`src/rtl/dc_ipu_filter_phase_gen.sv`:
```
// Scaler filter phase generator: source index and phase per output pixel.
// Optional DC_IPU_PHASE_ROUND_EN rounds alpha to nearest instead of truncating.
module dc_ipu_filter_phase_gen #(
  parameter int WEIGHT_WIDTH       = 10,
  parameter int WEIGHT_FRACT_WIDTH = 8,
  parameter int COORD_WIDTH        = 12,
  parameter int STEP_FRACT_WIDTH   = 16
) (
  input  logic                                    clk,
  input  logic                                    nreset,
  input  logic                                    start,
  input  logic [COORD_WIDTH-1:0]                  out_len,
  input  logic [COORD_WIDTH-1:0]                  src_max,
  input  logic [COORD_WIDTH+STEP_FRACT_WIDTH-1:0] step,
  input  logic [COORD_WIDTH+STEP_FRACT_WIDTH-1:0] init_phase,
  output logic                                    out_valid,
  input  logic                                    out_ready,
  output logic [WEIGHT_WIDTH-1:0]                 alpha,
  output logic [COORD_WIDTH-1:0]                  src_idx,
  output logic [COORD_WIDTH-1:0]                  src_adv,
  output logic                                    out_last,
  output logic                                    busy,
  output logic                                    done
);

  localparam int CW = COORD_WIDTH;
  localparam int SF = STEP_FRACT_WIDTH;
  localparam int WF = WEIGHT_FRACT_WIDTH;
  localparam int WW = WEIGHT_WIDTH;
  localparam int SW = CW + SF;
  localparam int AW = SW + 1;
  localparam int IW = AW + 1 - SF;
  localparam int RSH = (SF > WF) ? (SF - WF - 1) : 0;

`ifdef DC_IPU_PHASE_ROUND_EN
  localparam logic [AW:0] HALF =
    (SF > WF) ? ({{AW{1'b0}}, 1'b1} << RSH) : '0;
`else
  localparam logic [AW:0] HALF = '0;
`endif

  typedef enum logic [1:0] {
    S_IDLE,
    S_RUN,
    S_DONE
  } state_t;

  state_t state_q, state_d;

  logic [AW-1:0] acc_q, acc_d;
  logic [CW-1:0] cnt_q, cnt_d;
  logic [SW-1:0] step_q, step_d;
  logic [CW-1:0] max_q, max_d;
  logic [WW-1:0] alpha_q, alpha_d;
  logic [CW-1:0] idx_q, idx_d;
  logic [CW-1:0] adv_q, adv_d;
  logic          valid_q, valid_d;
  logic          last_q, last_d;
  logic          busy_q, busy_d;
  logic          done_q, done_d;

  logic          hs;
  logic [AW:0]   sum;
  logic [AW-1:0] acc_n;
  logic [AW-1:0] c_acc;
  logic [CW-1:0] c_max;
  logic [AW:0]   c_r;
  logic [IW-1:0] c_int;
  logic [CW-1:0] c_idx;
  logic [WW-1:0] c_alpha;

  assign hs = valid_q & out_ready;

  // Saturating accumulator advance
  always_comb begin
    sum   = {1'b0, acc_q} + {{(AW-SW+1){1'b0}}, step_q};
    acc_n = sum[AW] ? '1 : sum[AW-1:0];
  end

  // Index/phase from an accumulator value, rounded and clamped
  always_comb begin
    c_acc   = (state_q == S_IDLE) ? {1'b0, init_phase} : acc_n;
    c_max   = (state_q == S_IDLE) ? src_max : max_q;
    c_r     = {1'b0, c_acc} + HALF;
    c_int   = c_r[AW:SF];
    c_idx   = c_int[CW-1:0];
    c_alpha = {{(WW-WF){1'b0}}, c_r[SF-1 -: WF]};
    if (c_int > {2'b00, c_max}) begin
      c_idx   = c_max;
      c_alpha = '0;
    end
  end

  // State register and datapath flops
  always_ff @(posedge clk) begin
    if (!nreset) begin
      state_q <= S_IDLE;
      acc_q   <= '0;
      cnt_q   <= '0;
      step_q  <= '0;
      max_q   <= '0;
      alpha_q <= '0;
      idx_q   <= '0;
      adv_q   <= '0;
      valid_q <= 1'b0;
      last_q  <= 1'b0;
      busy_q  <= 1'b0;
      done_q  <= 1'b0;
    end else begin
      state_q <= state_d;
      acc_q   <= acc_d;
      cnt_q   <= cnt_d;
      step_q  <= step_d;
      max_q   <= max_d;
      alpha_q <= alpha_d;
      idx_q   <= idx_d;
      adv_q   <= adv_d;
      valid_q <= valid_d;
      last_q  <= last_d;
      busy_q  <= busy_d;
      done_q  <= done_d;
    end
  end

  // Next-state logic
  always_comb begin
    state_d = state_q;
    case (state_q)
      S_IDLE: begin
        if (start)
          state_d = (out_len == '0) ? S_DONE : S_RUN;
      end
      S_RUN: begin
        if (hs && last_q)
          state_d = S_DONE;
      end
      S_DONE:  state_d = S_IDLE;
      default: state_d = S_IDLE;
    endcase
  end

  // Output and datapath next values
  always_comb begin
    acc_d   = acc_q;
    cnt_d   = cnt_q;
    step_d  = step_q;
    max_d   = max_q;
    alpha_d = alpha_q;
    idx_d   = idx_q;
    adv_d   = adv_q;
    valid_d = valid_q;
    last_d  = last_q;
    if (state_q == S_IDLE && start && out_len != '0) begin
      acc_d   = {1'b0, init_phase};
      cnt_d   = out_len;
      step_d  = step;
      max_d   = src_max;
      idx_d   = c_idx;
      alpha_d = c_alpha;
      adv_d   = '0;
      valid_d = 1'b1;
      last_d  = (out_len == CW'(1));
    end else if (state_q == S_RUN && hs) begin
      acc_d = acc_n;
      cnt_d = cnt_q - CW'(1);
      if (last_q) begin
        valid_d = 1'b0;
        last_d  = 1'b0;
      end else begin
        idx_d   = c_idx;
        alpha_d = c_alpha;
        adv_d   = c_idx - idx_q;
        last_d  = (cnt_q == CW'(2));
      end
    end
    busy_d = (state_d != S_IDLE);
    done_d = (state_d == S_DONE);
  end

  assign out_valid = valid_q;
  assign alpha     = alpha_q;
  assign src_idx   = idx_q;
  assign src_adv   = adv_q;
  assign out_last  = last_q;
  assign busy      = busy_q;
  assign done      = done_q;

endmodule

```
`config.mk`:
```
export PLATFORM = ihp-sg13g2
export DESIGN_NAME = dc_ipu_filter_phase_gen
export DESIGN_NICKNAME = d
export VERILOG_FILES = /design/src/rtl/dc_ipu_filter_phase_gen.sv
export SDC_FILE = /design/constraint.sdc
export NUM_CORES = 1
export LEC_CHECK = 0
export ABC_AREA = 1
export BUFFER_PORTS_ARGS = -buffer_cell sg13g2_buf_2
export CORE_MARGIN = 24
export CORE_UTILIZATION = 52
export DETAILED_ROUTE_END_ITERATION = 10
export PLACE_DENSITY = 0.89
export RECOVER_POWER = 50
export SLEW_MARGIN = 25
export SYNTH_ARGS = -nofsm -noshare
export SYNTH_HDL_FRONTEND = slang
export SYNTH_SLANG_ARGS = --single-unit
```
`constraint.sdc`:
```
create_clock -name clk -period 3.56 [get_ports clk]
set_input_delay 0.356 -clock clk [delete_from_list [all_inputs] [get_ports clk]]
set_output_delay 0.356 -clock clk [all_outputs]
set_load 0.02 [all_outputs]
```
==> results_dict.tcl, run 1 <==
set metrics [dict create \
    synth_top_area_share_pct 41.7 \
    start_kind "flip-flop" \
    ir_drop_mv 2.69 \
    crit_path_frequent_cell "nand2_2" \
    root_buffer "buf_8" \
    synth.cells.most_frequent "nand2_1, a21oi_1, dfrbpq_1" \
    fin_ws_ns -1.08 \
    cts_tree "done" \
    combinationalPowerShare_pct 20.7 \
    drive_gt1_share_pct 16.4 \
    crit_required_ns 3.80 \
    tap_cells 0 \
    rows 42 \
    clockBufferDepth 3 \
    wl_metal3_um 16000 \
    routed_wl_um 42900 \
    port_buffers 119 \
    synth_top_cell_by_area "dfrbpq_1" \
    place.gp.congestion 0.531 \
    die_w_um 211 \
    min_path_type "primary input to flip-flop" \
    ctsHtreeMaxLevel 5 \
    period_minus_slack_ns 4.64 \
    vias 9795 \
    antennaDiodeCount 0 \
    detail-route-antenna-nets 0 \
    synth_area_mm2 0.0138 \
    wl_per_cell_um 27.0 \
    dieArea_mm2 0.0446 \
    drv_fanout 1 \
    p_seq_share_pct 40.2 \
    slew-limit-headroom_pct 85.6 \
    internal_power_uw 3660 \
    cp.depth 58 \
    die_h_um 211 \
    crit_fanout 6 \
    critical_path_class "flip-flop to flip-flop" \
    grt_pass1_vias 9154 \
    clk_pin_slew_worst_paths_ns 0.03 \
    drc 0 \
    finalMaxSlewViolations 0 \
    ys_types 31 \
    firstDrtPassIters 5 \
    synth_flop_cell "dfrbpq_1" \
    timing.critical_path.max_delay_family "simple AND/OR/NAND/NOR gates" \
    start_util_pct 53.6 \
    grt_pass1_wl_um 62900 \
    final_hold_viol_count 0 \
    maxCapViolations 0 \
    holdBufCountCts 0 \
    hpwlAfterDp_um 26600 \
    leakage_uw 0.560 \
    cts_made_buffers 49 \
    rsz0062_at_grt "true" \
    setup_violations 31 \
    worst-r2r-cell-count 58 \
    synthTopCellsByArea "dfrbpq_1, a21oi_1, nand2_1" \
    pwr_density_cell_mw_per_mm2 253 \
    ys_warn_count 1 \
    wl_metal4_um 6890 \
    switchingPower_uw 1240 \
    ys_seq_area_share_pct 41.7 \
    critPathMaxStageDelay_ns 0.19 \
    first_iter_violations 1012 \
    wl_metal2_um 20000 \
    worstSetupEndpointType "flip-flop" \
    outcome "complete, but fails checks" \
    crit_slowest_cell "dfrbpq_2" \
    syn_avg_cell_area_um2 13.3 \
    overflow 0 \
    timing.setup.tns_ns -14.93 \
    grt_max_degree 17 \
    postPlaceCellArea_mm2 0.0169 \
    crit_buf_inv 6 \
    syn_inst 1045 \
    period_share_pct 130 \
    core-area_mm2 0.0258 \
    clock_latency_ns 0.38 \
    fin_area_mm2 0.0194 \
    finalClockSkew_ns 0.0156 \
    fmax_mhz 215 \
    io_pins 122 \
    tightestPinTransition_ns 0.362 \
    cp.arrival_ns 4.88 \
    antenna_found_initial 0 \
    ys_ff_latch 118 \
    p_sw_share_pct 25.2 \
    p_clk_share_pct 39.1 \
    nFillCells 1087 \
    grtUsageTotal_pct 12.2 \
    violations "max-fanout violations, negative setup slack" \
    cts.sinks 118 \
    avgViaCountPerCell 6.17 \
    hold_depth 3 \
    nNetsFinal 1663 \
    syn_to_final_growth_pct 40.0 \
    synthMostInstantiatedCell "nand2_1" \
]
## worst paths after layout
path,startpoint,end,slack [ns]
max,step_q[1],src_adv[10],-1.08
min,out_len[5],cnt_q[5],0.19
max reg2reg,step_q[1],src_adv[10],-1.08
min reg2reg,max_q[5],max_q[5],0.29
## through the flow
| step | utilization [%] | power, uW | hold slack, ns | instances | worst slack, ns |
|---|---|---|---|---|---|
| after detailed placement | 65.4 | 2770 | 0.285 | 1437 | -0.662 |
| after CTS | 75.1 | 4740 | 0.166 | 1614 | -0.577 |
| after global routing | 75.1 | 5060 | 0.168 | 1588 | -1.35 |
| after global placement | 65.4 | 2740 | 0.279 | 1437 | -0.400 |
| final | 75.1 | 4900 | 0.191 | 1588 | -1.08 |
| after floorplan | - | 2470 | 0.269 | 1163 | -0.275 |
## cells in the final DEF, fill, tap and decap left out
| cell type | n |
|---|---|
| nand3_1 | 49 |
| xnor2_1 | 23 |
| inv_4 | 1 |
| nand2b_1 | 33 |
| buf_16 | 17 |
| nor4_1 | 4 |
| inv_1 | 118 |
| buf_8 | 35 |
| nand3b_1 | 1 |
| nor3_1 | 11 |
| nor2b_2 | 3 |
| a22oi_1 | 29 |
| nor2_1 | 63 |
| tielo | 2 |
| or2_1 | 1 |
| nor2b_1 | 17 |
| dfrbpq_1 | 114 |
| nand4_1 | 8 |
| a21oi_1 | 131 |
| and2_1 | 3 |
| buf_1 | 311 |
| a21oi_2 | 15 |
| inv_2 | 3 |
| buf_2 | 103 |
| o21ai_1 | 115 |
| xor2_1 | 22 |
| mux2_1 | 4 |
| a221oi_1 | 5 |
| nor2_2 | 12 |
| a21o_1 | 17 |
| nor3_2 | 1 |
| nand2_1 | 128 |
| dfrbpq_2 | 4 |
| nand2_2 | 64 |
| tiehi | 118 |
| buf_4 | 3 |
## worst min-delay path: stages
cell and delay, ns:
buf_2 0.07, nand3_1 0.05, o21ai_1 0.04
## what timing repair did
action	in CTS	in global routing
setup buffers	118	29
gates resized for setup	17	56
gates cloned	0	0
pin swaps	7	33
setup endpoints to repair	27	33
## area by class of cell
cell class	count	area, um^2	share of cell area [%]
clock buffers	50	1510	7.79
tie cells	120	871	4.49
inverters	112	621	3.20
repair buffers	419	3320	17.1
flip-flops and latches	118	5790	29.8
multi-input cells	759	7220	37.3
clock inverters	10	54.4	0.281
## flip-flops by register name, summed over array words and instances, names as in the netlist
name       flops
max_q         12
out_last       1
src_adv       12
state_q        2
cnt_q         12
src_idx       12
alpha          8
out_valid      1
busy           1
step_q        28
acc_q         29
## cells by family after synthesis
family                    share of synthesized area (%)
AOI/OAI and AO/OA                                  21.5
buffers and inverters                              7.47
xor gates and xnor gates                           4.72
and+or+nand+nor                                    23.9
muxes                                             0.524
DFF                                                41.7
other                                             0.105
## power by group through the flow
| stage | Clock, uW | Sequential (uW) | Combinational (uW) |
|---|---|---|---|
| 5_1_grt | 1990 | 1980 | 1090 |
| 4_1_cts | 1890 | 1960 | 882 |
| 3_3_place_gp | 0 | 1970 | 767 |
| 6_report | 1920 | 1970 | 1020 |
| 2_1_floorplan | 0 | 1980 | 494 |
| 3_5_place_dp | 0 | 1980 | 797 |
## metal layers
layer	track usage, %	share of wire, %	vias to the layer above
Metal1	-	-	4530
Metal4	3.31	16	15
Metal3	16.1	37	854
Metal2	31.4	47	4396
Metal5	0	0.10	-
No activity file was read; power rests on OpenSTA's default activity.
==> run 2: changes to the inputs <==
--- a/config.mk
+++ b/config.mk
@@ -10,8 +10,9 @@
 export CORE_MARGIN = 24
 export CORE_UTILIZATION = 52
 export DETAILED_ROUTE_END_ITERATION = 10
-export PLACE_DENSITY = 0.89
+export PLACE_DENSITY = 0.88
 export RECOVER_POWER = 50
+export SKIP_CTS_REPAIR_TIMING = 1
 export SLEW_MARGIN = 25
 export SYNTH_ARGS = -nofsm -noshare
 export SYNTH_HDL_FRONTEND = slang
==> results_dict.tcl, run 2 (synthesis results as in run 1) <==
set metrics [dict create \
    outcome "complete, but fails checks" \
    violations "max-fanout violations, negative setup slack" \
    vias 8768 \
    dp_slack_ns -0.657 \
    final_hold_viol_count 0 \
    firstDrtPassIters 4 \
    top_register "acc_q" \
    fin_ws_ns -0.950 \
    grt_pass1_wl_um 53400 \
    port_buffers 119 \
    nFillCells 1152 \
    hpwlAfterDp_um 26600 \
    grt_pass1_vias 8330 \
    wl_metal2_um 17700 \
    grt_max_degree 17 \
    avgViaCountPerCell 5.80 \
    place.gp.congestion 0.537 \
    nNetsFinal 1589 \
    finalMaxSlewViolations 0 \
    worst-r2r-cell-count 56 \
    start_kind "flip-flop" \
    core-area_mm2 0.0258 \
    io_pins 122 \
    r2r_end "src_adv[10]" \
    ctsHtreeMaxLevel 5 \
    drv_fanout 1 \
    largest_reg_flops 29 \
    setup_violations 28 \
    pwr_density_cell_mw_per_mm2 254 \
    cts_tree "done" \
    clock_latency_ns 0.37 \
    rows 42 \
    start_util_pct 53.6 \
    worstSetupEndpointType "flip-flop" \
    holdPathEnd "cnt_q[2]" \
    crit_fanout 8 \
    rr_startpoint "acc_q[0]" \
    layout_commonest_cell "buf_1" \
    syn_to_final_growth_pct 35.3 \
    routed_wl_um 35900 \
    drc 0 \
    crit_required_ns 3.81 \
    ir_drop_mv 10.9 \
    final_cell_mix "buf_1, nand2_1, a21oi_1" \
    clockBufferDepth 3 \
    period_minus_slack_ns 4.51 \
    clk_pin_slew_worst_paths_ns 0.03 \
    tap_cells 0 \
    cts_made_buffers 49 \
    wl_per_cell_um 23.7 \
    maxCapViolations 0 \
    critPathMaxStageDelay_ns 0.18 \
    grtUsageTotal_pct 10.2 \
    drive_gt1_share_pct 16.1 \
    antenna_found_initial 0 \
    fmax_mhz 222 \
    die_w_um 211 \
    cts.sinks 118 \
    overflow 0 \
    critical_path_class "flip-flop to flip-flop" \
    leakage_uw 0.586 \
    ff2ff_setup_slack_ns -0.95 \
    min_path_type "primary input to flip-flop" \
    wl_metal3_um 14500 \
    min_from "out_len[2]" \
    fin_util_pct 72.5 \
    crit_slowest_cell "dfrbpq_2" \
    antennaDiodeCount 0 \
    dieArea_mm2 0.0446 \
    slew-limit-headroom_pct 85.0 \
    highest-signal-layer "Metal5" \
    wl_metal4_um 3610 \
    die_h_um 211 \
    finalClockSkew_ns 0.00975 \
    detail-route-antenna-nets 0 \
    period_share_pct 127 \
    rsz0062_at_grt "true" \
    root_buffer "buf_8" \
    hold_depth 3 \
    first_iter_violations 714 \
    crit_path_frequent_cell "nand2_2" \
    reg_top3 "acc_q: 29 flops, step_q: 28 flops" \
    tightestPinTransition_ns 0.375 \
    cp.arrival_ns 4.76 \
]
## run 2: changes by cell type in the layout (fill, tap and decap cells not counted), sizes merged
| cell | previous run | this run |
|---|---|---|
| buf | 469 | 394 |
## run 2: cell type report
class                      instances  area (um^2)  share of cell area (%)
clock inverter                    10         54.4                   0.290
multi-input combinational        759         7160                    38.2
inverter                         112          622                    3.32
clock buffer                      49         1500                    8.03
sequential                       118         5790                    30.9
tie                              120          871                    4.65
timing repair buffer             345         2740                    14.6
## run 2: metal layers
| layer | GRT usage [%] | vias up |
|---|---|---|
| Metal1 | - | 4370 |
| Metal2 | 25.9 | 3880 |
| Metal3 | 15.0 | 512 |
| Metal4 | 1.09 | 6 |
| Metal5 | 0 | - |
## run 2: where the power goes
| part | switching [uW] | internal (uW) |
|---|---|---|
| registers | 44.0 | 1920 |
| logic | 549 | 361 |
| clock network | 544 | 1340 |
| total | 1140 | 3620 |
## run 2: worst max-delay path, delay by kind of cell (launching register included)
family	cells	cell delay [ns]
simple gates	46	3.17
buf+inv	4	0.43
xor+xnor	2	0.24
flops	1	0.18
compound gates	4	0.36
## run 2: worst max path at each step
stage                  endpoint  slack [ns]  startpoint
floorplan           src_adv[10]       -0.27    acc_q[0]
global placement    src_adv[11]       -0.40    acc_q[0]
detailed placement  src_adv[11]       -0.66    acc_q[0]
CTS                 src_adv[11]       -0.76   step_q[1]
global route        src_adv[10]       -1.29   step_q[0]
finish              src_adv[10]       -0.95    acc_q[0]
## run 2: stage by stage
stage	instances	TNS, ns	instance area, um^2	hold WS (ns)	power [uW]
after floorplan	1163	-0.873	14700	0.269	2470
after CTS	1491	-6.81	18400	0.158	4660
after global routing	1513	-18.22	18700	0.158	4930
after global placement	1432	-2.08	16900	0.281	2740
final	1513	-8.96	18700	0.181	4760
after detailed placement	1432	-5.12	16900	0.285	2770
==> run 3: changes to the inputs <==
--- a/config.mk
+++ b/config.mk
@@ -7,6 +7,7 @@
 export LEC_CHECK = 0
 export ABC_AREA = 1
 export BUFFER_PORTS_ARGS = -buffer_cell sg13g2_buf_2
+export CORE_ASPECT_RATIO = 0.5
 export CORE_MARGIN = 24
 export CORE_UTILIZATION = 52
 export DETAILED_ROUTE_END_ITERATION = 10
==> results_dict.tcl, run 3 (synthesis results as in run 1) <==
set metrics [dict create \
    outcome "complete, but fails checks" \
    violations "max-fanout violations, negative setup slack" \
    antennaDiodeCount 0 \
    vias 9013 \
    worst-r2r-cell-count 53 \
    final_cell_mix "buf_1, a21oi_1, nand2_1" \
    reg_top3 "acc_q: 29 flops, step_q: 28 flops" \
    top_register "acc_q" \
    ir_drop_mv 3.93 \
    cts_made_buffers 49 \
    switchingPower_uw 1160 \
    die_w_um 279 \
    first_iter_violations 831 \
    drc 0 \
    crit_buf_inv 2 \
    detail-route-antenna-nets 0 \
    firstDrtPassIters 5 \
    dp_slack_ns -0.695 \
    worstSetupEndpointType "flip-flop" \
    cp.depth 53 \
    pwr_density_cell_mw_per_mm2 255 \
    finalClockSkew_ns 0.00568 \
    place.gp.congestion 0.512 \
    fin_ws_ns -1.15 \
    crit_slowest_cell "o21ai_1" \
    wl_metal2_um 20100 \
    drive_gt1_share_pct 16.5 \
    hold_depth 3 \
    antenna_found_initial 0 \
    cp.arrival_ns 4.94 \
    grtUsageTotal_pct 9.94 \
    core-area_mm2 0.0253 \
    min_path_type "primary input to flip-flop" \
    port_buffers 119 \
    overflow 0 \
    maxCapViolations 0 \
    start_util_pct 54.8 \
    io_pins 122 \
    critPathMaxStageDelay_ns 0.22 \
    drv_fanout 1 \
    wl_metal4_um 3790 \
    period_share_pct 132 \
    ctsHtreeMaxLevel 5 \
    slew-limit-headroom_pct 83.1 \
    cts_tree "done" \
    nNetsFinal 1574 \
    grt_pass1_wl_um 53900 \
    die_h_um 163 \
    dieArea_mm2 0.0455 \
    clock_latency_ns 0.36 \
    crit_fanout 7 \
    clk_pin_slew_worst_paths_ns 0.03 \
    routed_wl_um 36600 \
    clockBufferDepth 3 \
    cts.sinks 118 \
    p_seq_share_pct 41.1 \
    start_kind "flip-flop" \
    setup_violations 31 \
    final_hold_viol_count 0 \
    layout_commonest_cell "buf_1" \
    wl_per_cell_um 24.4 \
    finalMaxSlewViolations 0 \
    fin_util_pct 74.1 \
    root_buffer "buf_8" \
    grt_max_degree 17 \
    rows 29 \
    leakage_uw 0.553 \
    avgViaCountPerCell 6.01 \
    wl_metal3_um 12700 \
    tap_cells 0 \
    fmax_mhz 212 \
    timing.setup.tns_ns -13.86 \
    tightestPinTransition_ns 0.423 \
    combinationalPowerShare_pct 19.3 \
    hpwlAfterDp_um 26500 \
    syn_to_final_growth_pct 35.1 \
    p_sw_share_pct 24.2 \
    period_minus_slack_ns 4.71 \
    critical_path_class "flip-flop to flip-flop" \
    p_clk_share_pct 39.5 \
    timing.critical_path.max_delay_family "simple AND/OR/NAND/NOR gates" \
    crit_required_ns 3.79 \
    grt_pass1_vias 8246 \
    rsz0062_at_grt "true" \
    internal_power_uw 3620 \
    largest_reg_flops 29 \
    crit_path_frequent_cell "nand2_2" \
]
-- run 3: cell types whose count changed in the layout (fill, tap and decap cells not counted), moves of 4 or more --
cell,previous run,this run
a21oi_1,136,130
buf_2,105,95
buf_1,236,232
nand2_1,136,129
a21oi_2,10,16
nand2_2,56,63
-- run 3: path summary, 6_finish.rpt --
kind                   start     endpoint  slack [ns]
setup / recovery    acc_q[0]  src_adv[10]       -1.15
hold / removal    out_len[2]     cnt_q[2]        0.18
setup reg to reg    acc_q[0]  src_adv[10]       -1.15
hold reg to reg     max_q[2]     max_q[2]        0.29
-- run 3: layout make-up --
type                    instances  area [um^2]
clock buffers                  50         1510
clock inverters                10         54.4
tie cells                     120          871
repair buffers                330         2650
flip-flops and latches        118         5790
multi-input cells             759         7210
inverters                     112          622
fillers                      1094         6550
-- run 3: through the flow --
step | cells | cell area (um^2) | total power [uW] | hold slack (ns)
6_report | 1499 | 18700 | 4780 | 0.184
2_1_floorplan | 1163 | 14700 | 2470 | 0.269
5_1_grt | 1499 | 18700 | 4950 | 0.172
3_5_place_dp | 1422 | 16800 | 2760 | 0.290
4_1_cts | 1482 | 18400 | 4670 | 0.169
3_3_place_gp | 1422 | 16800 | 2730 | 0.279
-- run 3: worst register-to-register path, delay by kind of cell, from the launching register on --
family	cells	stage delay, ns
AOI/OAI and AO/OA	4	0.61
buffers and inverters	2	0.21
xor gates and xnor gates	1	0.12
and+or+nand+nor	46	3.47
DFF	1	0.19
-- run 3: power groups by stage --
| stage | clock (uW) | sequential [uW] | combinational (uW) |
|---|---|---|---|
| 2_1_floorplan | 0 | 1980 | 494 |
| 5_1_grt | 1970 | 1970 | 1010 |
| 3_5_place_dp | 0 | 1980 | 788 |
| 3_3_place_gp | 0 | 1970 | 754 |
| 6_report | 1890 | 1970 | 924 |
| 4_1_cts | 1890 | 1960 | 812 |
-- run 3: layer usage --
metal / vias to the layer above / share of wire [%] / track usage (%)
Metal1: 4339 / - / -
Metal2: 4026 / 55 / 28.2
Metal3: 635 / 35 / 13.0
Metal4: 13 / 10 / 0.415
Metal5: - / 0.15 / 0
